## config.mk

```make
export PLATFORM = asap7
export DESIGN_NAME = pll_reconfig_ctrl
export DESIGN_NICKNAME = d
export VERILOG_FILES = /design/src/rtl/pll_reconfig_ctrl.sv
export SDC_FILE = /design/constraint.sdc
export NUM_CORES = 1
export LEC_CHECK = 0
export BUFFER_PORTS_ARGS = -buffer_cell BUFx4_ASAP7_75t_R
export CAP_MARGIN = 5
export CORE_UTILIZATION = 41
export CORNER = BC
export CTS_BUF_LIST = BUFx4_ASAP7_75t_R
export DETAILED_ROUTE_END_ITERATION = 7
export PLACE_DENSITY = 0.67
export SYNTH_ARGS = -nofsm -noshare
export SYNTH_HDL_FRONTEND = slang
export SYNTH_SLANG_ARGS = --single-unit
```

## constraint.sdc

```tcl
# times in ps, capacitances in fF
create_clock -name clkin -period 650 [get_ports clkin]
set_clock_uncertainty 20 [all_clocks]
set_input_delay 130 -clock clkin [delete_from_list [all_inputs] [get_ports clkin]]
set_output_delay 130 -clock clkin [all_outputs]
set_load 5 [all_outputs]
```

## src/rtl/pll_reconfig_ctrl.sv

```systemverilog
// Divider-change sequencer for the dynamic rPLL: encodes requests, holds them through
// settle and relock, qualifies lock, retries on timeout and reverts to the last good setting.
module pll_reconfig_ctrl #(
  parameter int unsigned DEF_IDIV     = 1,
  parameter int unsigned DEF_FBDIV    = 1,
  parameter logic [5:0]  DEF_ODSEL    = 6'h38,
  parameter int unsigned SETTLE_CYC   = 16,
  parameter int unsigned LOCK_STABLE  = 8,
  parameter int unsigned LOCK_TIMEOUT = 27000,
  parameter int unsigned MAX_RETRY    = 2
) (
  input  logic       clkin,
  input  logic       rst_n,
  input  logic       req_valid,
  output logic       req_ready,
  input  logic [6:0] req_idiv,
  input  logic [6:0] req_fbdiv,
  input  logic [5:0] req_odsel,
  input  logic       pll_lock,
  output logic [5:0] idsel,
  output logic [5:0] fbdsel,
  output logic [5:0] odsel,
  output logic       locked,
  output logic       busy,
  output logic       done,
  output logic       err,
  output logic [1:0] err_code
);

  localparam int unsigned SET_W = (SETTLE_CYC   > 0) ? $clog2(SETTLE_CYC + 1)   : 1;
  localparam int unsigned STB_W = (LOCK_STABLE  > 0) ? $clog2(LOCK_STABLE + 1)  : 1;
  localparam int unsigned TMO_W = (LOCK_TIMEOUT > 0) ? $clog2(LOCK_TIMEOUT + 1) : 1;
  localparam int unsigned RTY_W = (MAX_RETRY    > 0) ? $clog2(MAX_RETRY + 1)    : 1;

  localparam logic [6:0] DEF_I = 7'(DEF_IDIV);
  localparam logic [6:0] DEF_F = 7'(DEF_FBDIV);

  typedef enum logic [2:0] {
    S_IDLE,
    S_APPLY,
    S_SETTLE,
    S_WAIT_LOCK,
    S_FAIL
  } state_t;

  // Divider N maps to (64 - N) mod 64; the 7-bit subtraction truncated to 6 bits does the mod.
  function automatic logic [5:0] enc_div(input logic [6:0] div);
    enc_div = 6'(7'd64 - div);
  endfunction

  state_t           state, state_nxt;
  logic [SET_W-1:0] settle_cnt, settle_nxt;
  logic [STB_W-1:0] stable_cnt, stable_nxt;
  logic [TMO_W-1:0] tmo_cnt, tmo_nxt;
  logic [RTY_W-1:0] retry_cnt, retry_nxt;
  logic             reverting, reverting_nxt;
  logic             user_seq, user_nxt;
  logic [6:0]       cur_idiv, cur_idiv_nxt, cur_fbdiv, cur_fbdiv_nxt;
  logic [5:0]       cur_odsel, cur_odsel_nxt;
  logic [6:0]       good_idiv, good_idiv_nxt, good_fbdiv, good_fbdiv_nxt;
  logic [5:0]       good_odsel, good_odsel_nxt;
  logic [5:0]       idsel_nxt, fbdsel_nxt, odsel_nxt;
  logic             locked_nxt, busy_nxt, ready_nxt, done_nxt, err_nxt;
  logic [1:0]       err_code_nxt;
  logic             accept, req_legal;
  logic             lock_meta, lock_s;

  // Two-flop synchroniser for the asynchronous PLL lock
  always_ff @(posedge clkin) begin
    if (!rst_n) begin
      lock_meta <= 1'b0;
      lock_s    <= 1'b0;
    end else begin
      lock_meta <= pll_lock;
      lock_s    <= lock_meta;
    end
  end

  always_ff @(posedge clkin) begin
    if (!rst_n) begin
      state      <= S_SETTLE;
      settle_cnt <= '0;
      stable_cnt <= '0;
      tmo_cnt    <= '0;
      retry_cnt  <= '0;
      reverting  <= 1'b0;
      user_seq   <= 1'b0;
      cur_idiv   <= DEF_I;
      cur_fbdiv  <= DEF_F;
      cur_odsel  <= DEF_ODSEL;
      good_idiv  <= DEF_I;
      good_fbdiv <= DEF_F;
      good_odsel <= DEF_ODSEL;
      idsel      <= enc_div(DEF_I);
      fbdsel     <= enc_div(DEF_F);
      odsel      <= DEF_ODSEL;
      locked     <= 1'b0;
      busy       <= 1'b1;
      req_ready  <= 1'b0;
      done       <= 1'b0;
      err        <= 1'b0;
      err_code   <= 2'd0;
    end else begin
      state      <= state_nxt;
      settle_cnt <= settle_nxt;
      stable_cnt <= stable_nxt;
      tmo_cnt    <= tmo_nxt;
      retry_cnt  <= retry_nxt;
      reverting  <= reverting_nxt;
      user_seq   <= user_nxt;
      cur_idiv   <= cur_idiv_nxt;
      cur_fbdiv  <= cur_fbdiv_nxt;
      cur_odsel  <= cur_odsel_nxt;
      good_idiv  <= good_idiv_nxt;
      good_fbdiv <= good_fbdiv_nxt;
      good_odsel <= good_odsel_nxt;
      idsel      <= idsel_nxt;
      fbdsel     <= fbdsel_nxt;
      odsel      <= odsel_nxt;
      locked     <= locked_nxt;
      busy       <= busy_nxt;
      req_ready  <= ready_nxt;
      done       <= done_nxt;
      err        <= err_nxt;
      err_code   <= err_code_nxt;
    end
  end

  always_comb begin
    state_nxt      = state;
    settle_nxt     = settle_cnt;
    stable_nxt     = stable_cnt;
    tmo_nxt        = tmo_cnt;
    retry_nxt      = retry_cnt;
    reverting_nxt  = reverting;
    user_nxt       = user_seq;
    cur_idiv_nxt   = cur_idiv;
    cur_fbdiv_nxt  = cur_fbdiv;
    cur_odsel_nxt  = cur_odsel;
    good_idiv_nxt  = good_idiv;
    good_fbdiv_nxt = good_fbdiv;
    good_odsel_nxt = good_odsel;
    idsel_nxt      = idsel;
    fbdsel_nxt     = fbdsel;
    odsel_nxt      = odsel;
    done_nxt       = 1'b0;
    err_nxt        = 1'b0;
    err_code_nxt   = err_code;
    accept         = req_valid && req_ready;
    req_legal      = (req_idiv != 7'd0) && (req_idiv <= 7'd64) &&
                     (req_fbdiv != 7'd0) && (req_fbdiv <= 7'd64);

    case (state)
      S_IDLE, S_FAIL: begin
        if (accept && req_legal) begin
          cur_idiv_nxt  = req_idiv;
          cur_fbdiv_nxt = req_fbdiv;
          cur_odsel_nxt = req_odsel;
          retry_nxt     = '0;
          reverting_nxt = 1'b0;
          user_nxt      = 1'b1;
          state_nxt     = S_APPLY;
        end else begin
          if (accept) begin
            err_nxt      = 1'b1;
            err_code_nxt = 2'd1;
          end
          // Lock loss while idle: relock on the current setting, silently
          if (state == S_IDLE && !lock_s) begin
            stable_nxt    = '0;
            tmo_nxt       = '0;
            retry_nxt     = '0;
            reverting_nxt = 1'b0;
            user_nxt      = 1'b0;
            state_nxt     = S_WAIT_LOCK;
          end
        end
      end
      S_APPLY: begin
        idsel_nxt  = enc_div(cur_idiv);
        fbdsel_nxt = enc_div(cur_fbdiv);
        odsel_nxt  = cur_odsel;
        settle_nxt = '0;
        state_nxt  = S_SETTLE;
      end
      S_SETTLE: begin
        if (settle_cnt == SET_W'(SETTLE_CYC)) begin
          stable_nxt = '0;
          tmo_nxt    = '0;
          state_nxt  = S_WAIT_LOCK;
        end else begin
          settle_nxt = settle_cnt + SET_W'(1);
        end
      end
      S_WAIT_LOCK: begin
        if (!lock_s)
          stable_nxt = '0;
        else if (stable_cnt != STB_W'(LOCK_STABLE))
          stable_nxt = stable_cnt + STB_W'(1);
        if (tmo_cnt != TMO_W'(LOCK_TIMEOUT))
          tmo_nxt = tmo_cnt + TMO_W'(1);

        // Timeout wins over a stable hit in the same cycle
        if (tmo_cnt == TMO_W'(LOCK_TIMEOUT)) begin
          if (retry_cnt < RTY_W'(MAX_RETRY)) begin
            retry_nxt = retry_cnt + RTY_W'(1);
            state_nxt = S_APPLY;
          end else if (!reverting) begin
            err_nxt       = 1'b1;
            err_code_nxt  = 2'd2;
            cur_idiv_nxt  = good_idiv;
            cur_fbdiv_nxt = good_fbdiv;
            cur_odsel_nxt = good_odsel;
            retry_nxt     = '0;
            reverting_nxt = 1'b1;
            user_nxt      = 1'b0;
            state_nxt     = S_APPLY;
          end else begin
            err_nxt      = 1'b1;
            err_code_nxt = 2'd3;
            user_nxt     = 1'b0;
            state_nxt    = S_FAIL;
          end
        end else if (stable_cnt == STB_W'(LOCK_STABLE)) begin
          good_idiv_nxt  = cur_idiv;
          good_fbdiv_nxt = cur_fbdiv;
          good_odsel_nxt = cur_odsel;
          retry_nxt      = '0;
          reverting_nxt  = 1'b0;
          done_nxt       = user_seq;
          user_nxt       = 1'b0;
          state_nxt      = S_IDLE;
        end
      end
      default: state_nxt = S_FAIL;
    endcase

    locked_nxt = (state_nxt == S_IDLE);
    ready_nxt  = (state_nxt == S_IDLE) || (state_nxt == S_FAIL);
    busy_nxt   = !ready_nxt;
  end

endmodule

```

## asap7_excerpts/config.mk

```make
# Excerpt of asap7/config.mk
# The design's config.mk overrides what is set with ?=.
export DONT_USE_CELLS          = *x1p*_ASAP7* *xp*_ASAP7*
export DONT_USE_CELLS          += SDF* ICG*
export PLACE_DENSITY ?= 0.60
export MIN_ROUTING_LAYER       ?= M2
export MIN_CLK_ROUTING_LAYER   ?= M4
export MAX_ROUTING_LAYER       ?= M7
```

## asap7_excerpts/tech.lef

```lef
# Excerpt of asap7/lef/asap7_tech_1x_201209.lef
LAYER M1
  TYPE ROUTING ;
  DIRECTION VERTICAL ;
  PITCH 0.036 ;
  WIDTH 0.018 ;
END M1
LAYER M2
  TYPE ROUTING ;
  DIRECTION HORIZONTAL ;
  WIDTH 0.018 ;
  PITCH 0.045 0.036 ;
END M2
LAYER M3
  TYPE ROUTING ;
  DIRECTION VERTICAL ;
  PITCH 0.036 ;
  WIDTH 0.018 ;
END M3
LAYER M4
  TYPE ROUTING ;
  DIRECTION HORIZONTAL ;
  PITCH 0.048 ;
  WIDTH 0.024 ;
END M4
LAYER M5
  TYPE ROUTING ;
  DIRECTION VERTICAL ;
  PITCH 0.048 ;
  WIDTH 0.024 ;
END M5
LAYER M6
  TYPE ROUTING ;
  DIRECTION HORIZONTAL ;
  PITCH 0.064 ;
  WIDTH 0.032 ;
END M6
LAYER M7
  TYPE ROUTING ;
  DIRECTION VERTICAL ;
  PITCH 0.064 ;
  WIDTH 0.032 ;
  TYPE ROUTING ;
  DIRECTION VERTICAL ;
END M7
# Excerpt of asap7/lef/asap7sc7p5t_28_R_1x_220121a.lef
SITE asap7sc7p5t
  CLASS CORE ;
  SIZE 0.054 BY 0.270 ;
END asap7sc7p5t
```

## asap7_excerpts/setRC.tcl

```tcl
# Excerpt of asap7/setRC.tcl
# Resistance in kohm and capacitance in fF, per um of wire. Final timing uses extracted values instead.
set_layer_rc -layer M2 -resistance 4.62311E-02 -capacitance 1.84542E-01
set_layer_rc -layer M3 -resistance 3.63251E-02 -capacitance 1.53955E-01
set_layer_rc -layer M4 -resistance 2.03083E-02 -capacitance 1.89434E-01
set_layer_rc -layer M5 -resistance 1.93005E-02 -capacitance 1.71593E-01
set_layer_rc -layer M6 -resistance 1.18619E-02 -capacitance 1.76146E-01
set_layer_rc -layer M7 -resistance 1.25311E-02 -capacitance 1.47030E-01
set_wire_rc -signal -resistance 3.23151E-02 -capacitance 1.73323E-01
set_wire_rc -clock -resistance 5.13971E-02 -capacitance 1.44549E-01
```

## asap7_excerpts/cells.lib

```liberty
/* Parts of the Liberty data used for synthesis and timing (excerpt, values as in the source). It
   holds, for a selection of cell families, the type with the most total area after synthesis of the
   first run. It also covers part of the worst setup path after layout of the first run. Delay
   tables are given for some arcs of that path, cut to the rows and columns near its slews and
   loads. Where several tables fit an arc's edges, the slowest sets its delay; tables that set no
   delay on this path are left out. The other tables are samples, cut to their first index points.
   All files have the units and conditions of the first. Everything else is left out. */
/* asap7/lib/NLDM/asap7sc7p5t_INVBUF_RVT_FF_nldm_220122.lib.gz */
library (asap7sc7p5t_INVBUF_RVT_FF_nldm_211120) {
  delay_model : table_lookup;
  capacitive_load_unit (1,ff);
  leakage_power_unit : "1pW";
  time_unit : "1ps";
  voltage_unit : "1V";
  nom_temperature : 0;
  nom_voltage : 0.77;
  operating_conditions (PVT_0P77V_0C) {
    process : 1;
    temperature : 0;
    voltage : 0.77;
  }
  lu_table_template (delay_template_7x7_x1) {
    variable_1 : input_net_transition;
    variable_2 : total_output_net_capacitance;
  }
  cell (INVx1_ASAP7_75t_R) {
    area : 0.04374;
    pin (Y) {
      direction : output;
      function : "!A";
      max_capacitance : 46.08;
      timing () {
        related_pin : "A";
        timing_sense : negative_unate;
        timing_type : combinational;
        cell_fall (delay_template_7x7_x1) {
          index_1 ("20, 40, 80");
          index_2 ("2.88, 5.76, 11.52");
          values ( \
            "14.3589, 21.2492, 34.4354", \
            "18.6943, 27.2499, 40.9069", \
            "24.021, 35.6269, 53.035" \
          );
        }
      }
    }
    pin (A) {
      direction : input;
      capacitance : 0.683716;
      rise_capacitance : 0.683678;
      fall_capacitance : 0.683716;
    }
  }
}
/* asap7/lib/NLDM/asap7sc7p5t_OA_RVT_FF_nldm_211120.lib.gz */
library (asap7sc7p5t_OA_RVT_FF_nldm_211120) {
  lu_table_template (delay_template_7x7_x1) {
    variable_1 : input_net_transition;
    variable_2 : total_output_net_capacitance;
  }
  cell (OA211x2_ASAP7_75t_R) {
    area : 0.11664;
    leakage_power () {
      value : 109.87;
    }
    pin (Y) {
      direction : output;
      function : "(A1 * B * C) + (A2 * B * C)";
      max_capacitance : 92.16;
    }
    pin (A1) {
      direction : input;
      capacitance : 0.541166;
      rise_capacitance : 0.536639;
      fall_capacitance : 0.541166;
    }
    pin (A2) {
      direction : input;
      capacitance : 0.570419;
      rise_capacitance : 0.570067;
      fall_capacitance : 0.570419;
    }
    pin (B) {
      direction : input;
      capacitance : 0.437017;
      rise_capacitance : 0.437017;
      fall_capacitance : 0.430291;
    }
    pin (C) {
      direction : input;
      capacitance : 0.447261;
      rise_capacitance : 0.447261;
      fall_capacitance : 0.439142;
    }
  }
  cell (OA31x2_ASAP7_75t_R) {
    area : 0.2187;
    pin (Y) {
      direction : output;
      function : "(A1 * B1) + (A2 * B1) + (A3 * B1)";
      max_capacitance : 92.16;
      timing () {
        related_pin : "B1";
        timing_sense : positive_unate;
        timing_type : combinational;
        when : "(A1 * !A2 * !A3)";
        cell_fall (delay_template_7x7_x1) {
          index_1 ("80, 160, 320");
          index_2 ("11.52, 23.04");
          values ( \
            "55.8516, 70.0135", \
            "70.2993, 84.7899", \
            "91.3037, 106.461" \
          );
        }
      }
    }
    pin (A1) {
      direction : input;
      capacitance : 0.976859;
      rise_capacitance : 0.958731;
      fall_capacitance : 0.976859;
    }
    pin (A2) {
      direction : input;
      capacitance : 0.981166;
      rise_capacitance : 0.965254;
      fall_capacitance : 0.981166;
    }
    pin (A3) {
      direction : input;
      capacitance : 1.15869;
      rise_capacitance : 1.15869;
      fall_capacitance : 1.1571;
    }
    pin (B1) {
      direction : input;
      capacitance : 0.556164;
      rise_capacitance : 0.556164;
      fall_capacitance : 0.54864;
    }
  }
}
/* asap7/lib/NLDM/asap7sc7p5t_SIMPLE_RVT_FF_nldm_211120.lib.gz */
library (asap7sc7p5t_SIMPLE_RVT_FF_nldm_250407) {
  lu_table_template (delay_template_7x7) {
    variable_1 : input_net_transition;
    variable_2 : total_output_net_capacitance;
  }
  cell (AND3x1_ASAP7_75t_R) {
    area : 0.08748;
    pin (Y) {
      direction : output;
      function : "(A * B * C)";
      max_capacitance : 46.08;
      timing () {
        related_pin : "B";
        timing_sense : positive_unate;
        timing_type : combinational;
        cell_fall (delay_template_7x7) {
          index_1 ("20, 40");
          index_2 ("5.76, 11.52, 23.04");
          values ( \
            "27.4595, 40.8074, 67.4398", \
            "31.3095, 44.6898, 71.3303" \
          );
        }
      }
    }
    pin (A) {
      direction : input;
      capacitance : 0.653322;
      rise_capacitance : 0.652422;
      fall_capacitance : 0.653322;
    }
    pin (B) {
      direction : input;
      capacitance : 0.612447;
      rise_capacitance : 0.612447;
      fall_capacitance : 0.601276;
    }
    pin (C) {
      direction : input;
      capacitance : 0.645417;
      rise_capacitance : 0.645417;
      fall_capacitance : 0.633478;
    }
  }
  cell (NAND2x1_ASAP7_75t_R) {
    area : 0.08748;
    cell_leakage_power : 73.0228;
    leakage_power () {
      value : 73.0228;
    }
    pin (Y) {
      direction : output;
      function : "(!A) + (!B)";
      max_capacitance : 46.08;
      timing () {
        related_pin : "B";
        timing_sense : negative_unate;
        timing_type : combinational;
        cell_rise (delay_template_7x7) {
          index_1 ("40, 80");
          index_2 ("11.52, 23.04, 46.08");
          values ( \
            "47.2529, 77.6117, 138.115", \
            "61.0688, 91.7357, 152.261" \
          );
        }
      }
    }
    pin (A) {
      direction : input;
      capacitance : 1.07898;
      rise_capacitance : 1.07898;
      fall_capacitance : 1.04531;
    }
    pin (B) {
      direction : input;
      capacitance : 1.08055;
      rise_capacitance : 1.07894;
      fall_capacitance : 1.08055;
    }
  }
}
/* asap7/lib/NLDM/asap7sc7p5t_SEQ_RVT_FF_nldm_220123.lib */
library (asap7sc7p5t_SEQ_RVT_FF_nldm_220123) {
  lu_table_template (delay_template_7x7) {
    variable_1 : input_net_transition;
    variable_2 : total_output_net_capacitance;
  }
  power_lut_template (passive_power_template_7x1) {
    variable_1 : input_transition_time;
  }
  cell (DFFHQNx1_ASAP7_75t_R) {
    area : 0.2916;
    leakage_power () {
      value : 150.698;
    }
    pin (QN) {
      direction : output;
      function : "IQN";
      max_capacitance : 46.08;
      timing () {
        related_pin : "CLK";
        timing_sense : non_unate;
        timing_type : rising_edge;
        cell_rise (delay_template_7x7) {
          index_1 ("20, 40, 80");
          index_2 ("2.88, 5.76");
          values ( \
            "46.6707, 55.7888", \
            "50.3807, 59.4977", \
            "55.2055, 64.3239" \
          );
        }
      }
    }
    pin (CLK) {
      direction : input;
      capacitance : 0.52201;
      rise_capacitance : 0.517449;
      fall_capacitance : 0.52201;
      internal_power () {
        when : "(!D * !QN)";
        fall_power (passive_power_template_7x1) {
          index_1 ("5, 10");
          values ( \
            "0.729938, 0.724046" \
          );
        }
      }
    }
    pin (D) {
      direction : input;
      capacitance : 0.62135;
      rise_capacitance : 0.62135;
      fall_capacitance : 0.619256;
    }
    ff (IQN,IQNN) {
      clocked_on : "CLK";
      next_state : "!D";
    }
  }
}
```

### Yosys cells after proc, flatten, opt, wreduce, memory -nomap -nowiden

Index checks and enable logic that the tools add are counted.
W data, S select, Z words.

* $add $sub $neg: 6
* $lt $le $gt $ge: 3
* equal/unequal tests: 25
* mux-type cells: 64
* bitwise gates (word level): 4
* reduce and logical (&&, ||, !) cells: 26

Operators with widths (number)
* $mux W15: 4
* $mux W7: 8
* $pmux W15 S3: 1
* $pmux W7 S2: 2
* $mux W6: 4
* $mux W3: 7
* $mux W2: 10
* $mux W4: 5
* $ne A2 B2 Y1 const B: 10
* $reduce_and A5 Y1: 4
* $add A15 B1 Y15 const B: 1
* $eq A15 B15 Y1 const B: 1
* $ne A15 B15 Y1 const B: 1
* $le A7 B7 Y1 const B: 2
* $reduce_bool A7 Y1: 2
* $mux W1: 13
* $ne A3 B3 Y1 const B: 4
* $pmux W3 S4: 1
* $pmux W4 S3: 1
* $pmux W6 S2: 1
* $sub A1 B6 Y6 const A: 2
* $pmux W5 S2: 1
* $ne A4 B4 Y1 const B: 2
* $pmux W2 S2: 2
* 23 further kinds: 39

* flip-flop bits (word level): 98
* input bits: 24
* output and inout bits: 25
* logic and storage cells: 152

### Longest topological paths before layout

Gate-level depths: netlist of the first run.

* depth in word-level cells: 10
* gate-level depth with buffers: 9
* gate-level depth less buffers: 6

### Least setup slack after synthesis of the first run

No wires, ideal clock.

* kind: input to register
* start point: input port req_idiv[1]
* end point: register tmo_cnt[10]
* library setup time: 10.1 ps
* arrival: 307.5 ps
* required time: 619.9 ps
* setup slack: 312.4 ps
* stages on the path: 8
* buffers on the path: 2
* cell sequence: OR4x1 -> OR3x1 -> AND4x1 -> BUFx3 -> AO21x1 -> OA21x2 -> BUFx2 -> OA211x2

* word-level cells in the longest chain between the ends: 7
* elaborated cells between the ends (all ways): 8
* classes of those cells: order compare (1); eq/ne (1); reduce/logical (6)

Ends and longest elaborated chain
* start, declared: RTL line 16 `input logic [6:0] req_idiv,`
* $le A7 B7 Y1 / $reduce_bool A7 Y1 (equally long branches): RTL line 150 `req_legal = (req_idiv != 7'd0) && (req_idiv <= 7'd64) &&`
* $logic_and A1 B1 Y1 (*) (2 in series): RTL line 150
* $logic_and A1 B1 Y1 (*): RTL line 151 `(req_fbdiv != 7'd0) && (req_fbdiv <= 7'd64);`
* $logic_and A1 B1 Y1 (*): RTL line 155 `if (accept && req_legal) begin`
* $ne A2 B2 Y1 (no source line) (*)
* $reduce_and A5 Y1 (no source line) (*)
* end signal, assigned: RTL line 107 `tmo_cnt <= tmo_nxt;`
* end, declared: RTL line 54 `logic [TMO_W-1:0] tmo_cnt, tmo_nxt;`

Mark *: on every way between the ends. The rest lies on a longest branch, timed or not.
A chain may end at the register's enable or synchronous reset.

### Worst setup path in the final report of the first run

* start point: register state[1]
* end point: register good_fbdiv[1]

* word-level cells in the longest chain between the ends: 2

Ends and longest elaborated chain
* start, declared: RTL line 51 `state_t state, state_nxt;`
* start signal, assigned: RTL line 104 `state <= state_nxt;`
* $eq A3 B2 Y1: RTL line 153 `case (state)`
* $reduce_and A3 Y1 (no source line)
* end signal, assigned: RTL line 115 `good_fbdiv <= good_fbdiv_nxt;`
* end, declared: RTL line 60 `logic [6:0] good_idiv, good_idiv_nxt, good_fbdiv, good_fbdiv_nxt;`

Every way passes these cells.

### Cells and area after synthesis of the first run, for the excerpt's cell types

Cells by type
* DFFHQNx1: number 94, area of all instances 27.410 um^2
* NAND2x1: number 73, area of all instances 6.386 um^2
* OA211x2: number 29, area of all instances 3.383 um^2
* INVx1: number 72, area of all instances 3.149 um^2
* AND3x1: number 30, area of all instances 2.624 um^2
* OA31x2: number 1, area of all instances 0.219 um^2
* other types (26): number 248, area of all instances 25.515 um^2
* all cells: number 547, area of all instances 68.686 um^2

### Slew, load and delay along the final worst setup path of the first run

Loads are pin plus wire capacitance. Wire resistance can move a delay away from a plain table lookup.

* kind: register to register
* clock arrival at the launching flip-flop: 48.4 ps

Arcs
* DFFHQNx1: timing arc CLK to QN, transitions rise to rise, wire delay to the input 0.0 ps, input transition 20.4 ps, load capacitance 4.83 fF, cell delay 52.7 ps, output arrival 101.2 ps
* INVx1: timing arc A to Y, transitions rise to fall, wire delay to the input 0.4 ps, input transition 38.3 ps, load capacitance 4.20 fF, cell delay 21.9 ps, output arrival 123.5 ps
* AND3x1: timing arc B to Y, transitions fall to fall, wire delay to the input 0.6 ps, input transition 30.1 ps, load capacitance 21.26 fF, cell delay 62.6 ps, output arrival 186.6 ps
* OA31x2: timing arc B1 to Y, transitions fall to fall, wire delay to the input 2.4 ps, input transition 115.9 ps, load capacitance 13.45 fF, cell delay 63.7 ps, output arrival 252.6 ps
* NAND2x1: timing arc B to Y, transitions fall to rise, wire delay to the input 1.5 ps, input transition 44.0 ps, load capacitance 30.59 fF, cell delay 94.0 ps, output arrival 348.2 ps
* OA211x2: timing arc A2 to Y, transitions rise to rise, wire delay to the input 9.3 ps, input transition 202.5 ps, load capacitance 0.78 fF, cell delay 40.0 ps, output arrival 397.5 ps

* arrival: 397.6 ps
* required time: 670.1 ps
* setup slack: 272.5 ps

==> qor.txt, run 1 <==
status: finished clean
Die X: 14.9 µm
top cell type's share of synthesized area: 0.399
Slew @ Worst Pin: 203 ps
number of flip-flops in the largest register: 15
Post-Syn Area: 68.7 µm²
nature of the critical path endpoint: flop
clock sink count: 94
DP Wirelength: 926 µm
number of cells upsized or downsized after cts: 0
Max clock buf depth: 2
Area Overhead vs Synth: 9.66%
worst-path fanout max: 32
GRT overflow: 0
Cells after Synth: 547
share of layout cells above drive strength 1: 0.285
number of global-route vias before repair: 4,314
worst skew pair latency: 49 ps
GRT Total Usage: 0.0714
Top reg by flops: tmo_cnt
GR Util M3: 0.131
DR WL/cell: 1.92 µm
Pins Over Slew Limit: 0
Post-synth ARST share: 0
M2 GRT Util: 0.174
Setup Buffers After CTS: 0
vias: 4,735
Synth cell types: 32
count leader, synth: DFFHQNx1
mean post-synth cell area: 0.126 µm²
M4 layer usage reported by global route: 0.0184
hold path start: lock_meta
final worst-path cycle share: 0.581
Worst Path Required: 670 ps
Core Util, Final: 0.460
WP buf/inv: 1
row count: 47
post-route setup TNS: 0 ps
I/O Pins: 49
crit path from: state[1]
VDD IR-drop max: 1.15 mV
Core Footprint: 164 µm²
ranking of synthesized cells by area: DFFHQNx1 (40%), NAND2x1 (9.3%), OA211x2 (4.9%), OA21x2 (4.9%), AO21x1 (4.7%)
Max Cap Viol: 0
Syn Nets: 571
critical path's slowest cell: NAND2x1
number of H-tree levels: 3
Crit Path Class: reg2reg
CP Data Arrival Time: 398 ps
hold buffer count at CTS: 0
Static Leak: 49.5 nW
nets: 598
Most used DFF post-synth: DFFHQNx1
DR iter-0 viols: 99
final wirelength: 1300 µm
clock buffer count from CTS: 9
GRT busiest layer: M2
# DRC: 0
first-pass GRT wire length: 2070 µm
Fillers: 838
Yosys reg bits: 94
Setup crit start kind: flop
Hold/Removal Path Class: reg2reg
Final Hold Fails: 0
Top Family by Delay on Critical Path: simple AND/OR/NAND/NOR gates
unrepaired setup endpoints after global routing: false
Detailed Routing Iterations Pass 1: 5
number of diodes: 0
GP Congestion: 0.559
most instantiated cells after synthesis: DFFHQNx1 (94), NAND2x1 (73), INVx1 (72)
Worst path max stage delay: 94 ps
post-route minimum period: 378 ps
Yosys top cell by area: DFFHQNx1
Port Buffers: 48
root cell of the clock tree: BUFx4
ANT nets after route: 0
DIE AREA: 223 µm²
Power Density: 4700 mW/mm²
largest net degree at the start of global routing: 54
CTS clk-pin slew, worst paths: 21 ps
final setup fails: 0
Starting Density: 0.419
TritonCTS clock tree: done
max_slew headroom: 0.366
vias per cell: 7.04
reg2reg start: state[1]
Peak Freq: 2.65 GHz
yosys warns: 1
Die H: 14.9 µm
crit-path cells: INVx1 -> AND3x1 -> OA31x2 -> NAND2x1 -> OA211x2
Seq/Total Area, Yosys: 0.399
==> final timing paths <==
check / end / slack, ps / cells after the start
max: good_fbdiv[1] / 272 / 5
max reg2reg: good_fbdiv[1] / 272 / 5
min: lock_s / 11 / 1
min reg2reg: lock_s / 11 / 1
==> area by class of cell <==
type,instances,area (µm²),area share
clock buffer,9,0.919,0.0122
clock inverter,7,0.714,0.00949
inverter,72,3.15,0.0418
multi-input combinational,349,35.5,0.471
sequential,94,27.4,0.364
tap,94,2.74,0.0364
timing repair buffer,48,4.90,0.0650
==> metal layers <==
metal | share of wire | wire (µm) | up-vias
M7 | 0 | 0 | -
M1 | - | - | 1920
M4 | 0.075 | 97 | 40
M3 | 0.46 | 599 | 241
M2 | 0.43 | 553 | 2534
M6 | 0 | 0 | 0
M5 | 0.035 | 45 | 0
==> power by group <==
group | total, mW | leakage, nW | switching [mW] | internal, mW
Sequential | 0.218 | 14.4 | 0.00114 | 0.217
Combinational | 0.0201 | 34.1 | 0.00968 | 0.0104
Clock | 0.116 | 1.02 | 0.0772 | 0.0385
==> metrics by stage <==
step	hold slack, ps	std cells	setup slack [ps]	total power, mW	area [µm²]
5_1_grt	12.0	673	261	0.363	75.3
3_3_place_gp	13.6	657	255	0.247	73.7
2_1_floorplan	12.8	547	312	0.241	68.7
4_1_cts	10.8	673	278	0.356	75.3
6_report	11.0	673	272	0.354	75.3
3_5_place_dp	13.4	657	254	0.247	73.7
==> cell families after synthesis <==
kind of cell,count (synthesis),share of synthesized area
AOI/OAI and AO/OA,146,0.239
xor gates and xnor gates,7,0.0163
buffers and inverters,104,0.0843
DFF,94,0.399
and+or+nand+nor,196,0.261
==> worst reg2reg max path, delay by kind of cell (launching register included) <==
kind            cells  stage delay (ps)
buf+inv             1               22
compound gates      2              115
flops               1               53
simple gates        2              159
==> placed cells by master, fill, tap and decap left out <==
cell type,n
DFFHQNx1,94
NAND2x1,73
INVx1,72
BUFx4,57
AO21x1,37
OA21x2,33
AND3x1,30
OA211x2,29
OR3x1,21
AND2x2,17
OAI21x1,16
NOR2x1,15
OAI22x1,14
OR4x1,11
AND4x1,11
OR2x2,7
XNOR2x2,5
OA22x2,5
OR5x1,4
AO32x1,4
INVx2,4
AOI211x1,3
AND5x1,3
AOI21x1,3
XOR2x2,2
NOR3x1,2
OA31x2,1
NAND3x1,1
AO211x2,1
NOR2x2,1
CKINVDCx5p33,1
INVx4,1
INVx3,1
Power figures use the tool's default switching activity.
==> run 2: changes to the inputs <==
- clock period: 650 -> 350 ps (I/O delays scaled with it)
==> run 2 against run 1 <==
  * Core utilization increased by 0.32 points
  * Worst setup slack got worse by 220 ps
  * Hold slack improved by 2.7 ps
  * Sequential cell count unchanged
==> qor.txt, run 2 (synthesized netlist as in run 1, its figures left out) <==
Core Footprint: 164 µm² (unchanged)
status: finished clean
number of H-tree levels: 3 (unchanged)
most common cell after layout, fill and taps aside: DFFHQNx1
Static Leak: 50.5 nW (+2.1%)
DP Area: 74.4 µm² (+0.95%)
I/O Pins: 49 (unchanged)
footprint of the multi-input gates: 35.5 µm² (unchanged)
Max Cap Viol: 0 (unchanged)
row count: 47 (unchanged)
Final Hold Fails: 0 (unchanged)
DR iter-0 viols: 145 (+46%)
DR WL/cell: 1.94 µm (+0.88%)
worst-path fanout max: 18 (-44%)
commonest cells after routing, fill and taps aside: DFFHQNx1 (94), NAND2x1 (73), INVx1 (72)
clock sink count: 94 (unchanged)
hold buffer count at CTS: 0 (unchanged)
post-route minimum period: 294 ps (-84.0 ps)
clock buffer count from CTS: 9 (unchanged)
VDD IR-drop max: 2.22 mV (+93%)
Die X: 14.9 µm (unchanged)
post-route setup TNS: 0 ps (unchanged)
final setup fails: 0 (unchanged)
first-pass GRT wire length: 2080 µm (+0.58%)
Worst Path Required: 372 ps (-298 ps)
unrepaired setup endpoints after global routing: false
number of global-route vias before repair: 4,424 (+2.5%)
nature of the critical path endpoint: flop
Hold/Removal Path Class: reg2reg
hold_ws: 13.7 ps (+2.72 ps)
Setup Buffers After CTS: 0 (unchanged)
root cell of the clock tree: BUFx4
Max clock buf depth: 2 (unchanged)
Starting Density: 0.419 (unchanged)
worst skew pair latency: 50 ps (about the same)
nets: 606 (+1.3%)
ANT nets after route: 0 (unchanged)
Pwr Total: 664 µW (+88%)
Pins Over Slew Limit: 0 (unchanged)
# DRC: 0 (unchanged)
share of layout cells above drive strength 1: 0.294 (+0.00854)
GP Congestion: 0.557 (-0.29%)
Storage cell area: 27.4 µm² (unchanged)
GRT overflow: 0 (unchanged)
Area Overhead vs Synth: 10.4%
Power Density: 8760 mW/mm² (+86%)
TritonCTS clock tree: done
Slew @ Worst Pin: 144 ps (-58.3 ps)
number of flip-flops in the largest register: 15 (unchanged)
Port Buffers: 48 (unchanged)
largest net degree at the start of global routing: 33 (-39%)
GRT Total Usage: 0.0722 (+0.000815)
max_slew headroom: 0.549 (+0.182)
number of cells upsized or downsized after cts: 0 (unchanged)
Peak Freq: 3.41 GHz (+29%)
number of diodes: 0 (unchanged)
Setup crit start kind: flop
CP Data Arrival Time: 316 ps (-82 ps)
final wirelength: 1320 µm (+1.9%)
Fillers: 846 (+0.95%)
Crit Path Class: reg2reg
reg2reg setup slack: 56 ps (-216 ps)
vias: 4,800 (+1.4%)
vias per cell: 7.06 (+0.33%)
Detailed Routing Iterations Pass 1: 4 (-1)
final instance area: 75.8 µm² (+0.70%)
Die H: 14.9 µm (unchanged)
final worst-path cycle share: 0.839 (+0.258)
DP Wirelength: 973 µm (+5.1%)
CTS clk-pin slew, worst paths: 21 ps (about the same)
DIE AREA: 223 µm² (unchanged)
Top reg by flops: tmo_cnt
run 2: path summary, 6_finish.rpt:
path,startpoint,end,depth (start not counted)
worst max register to register,tmo_cnt[4],cur_fbdiv[0],6
worst min-delay path,lock_meta,lock_s,1
worst max-delay path,tmo_cnt[4],cur_fbdiv[0],6
worst min register to register,lock_meta,lock_s,1
run 2: through the flow:
step	util	cells	setup slack, ps
after global placement	0.454	665	44.8
after floorplan	-	547	72.4
after global routing	0.463	680	53.2
after detailed placement	0.454	665	38.7
after CTS	0.463	680	62.0
final	0.463	680	56.5
run 2: worst max-delay path, cell delays in order, from the launching register on:
cell and delay (ps):
DFFHQNx1 57, OR4x1 36, OR5x1 39, OA31x2 35, NAND2x1 14, OA21x2 43, OA22x2 29
run 2: report_power, final:
| part | internal, mW | switching [mW] | total, mW |
|---|---|---|---|
| clock | 0.0780 | 0.143 | 0.221 |
| combinational | 0.0197 | 0.0185 | 0.0383 |
| sequential | 0.403 | 0.00209 | 0.405 |
| total | 0.501 | 0.164 | 0.664 |
run 2: area by class of cell:
| class | count | share of cell area |
|---|---|---|
| multi-input cells | 349 | 0.468 |
| flip-flops and latches | 94 | 0.361 |
| repair buffers | 56 | 0.0738 |
| inverters | 72 | 0.0415 |
| well taps | 94 | 0.0361 |
| clock buffers | 10 | 0.0135 |
| clock inverters | 5 | 0.00577 |
run 2: metal layers:
metal | vias to the layer above | wire length [µm] | global-route usage
M1 | 1935 | - | -
M2 | 2578 | 566 | 0.167
M3 | 237 | 618 | 0.138
M4 | 50 | 86 | 0.0214
M5 | 0 | 49 | 0.0265
M6 | 0 | 0 | 0
M7 | - | 0 | 0
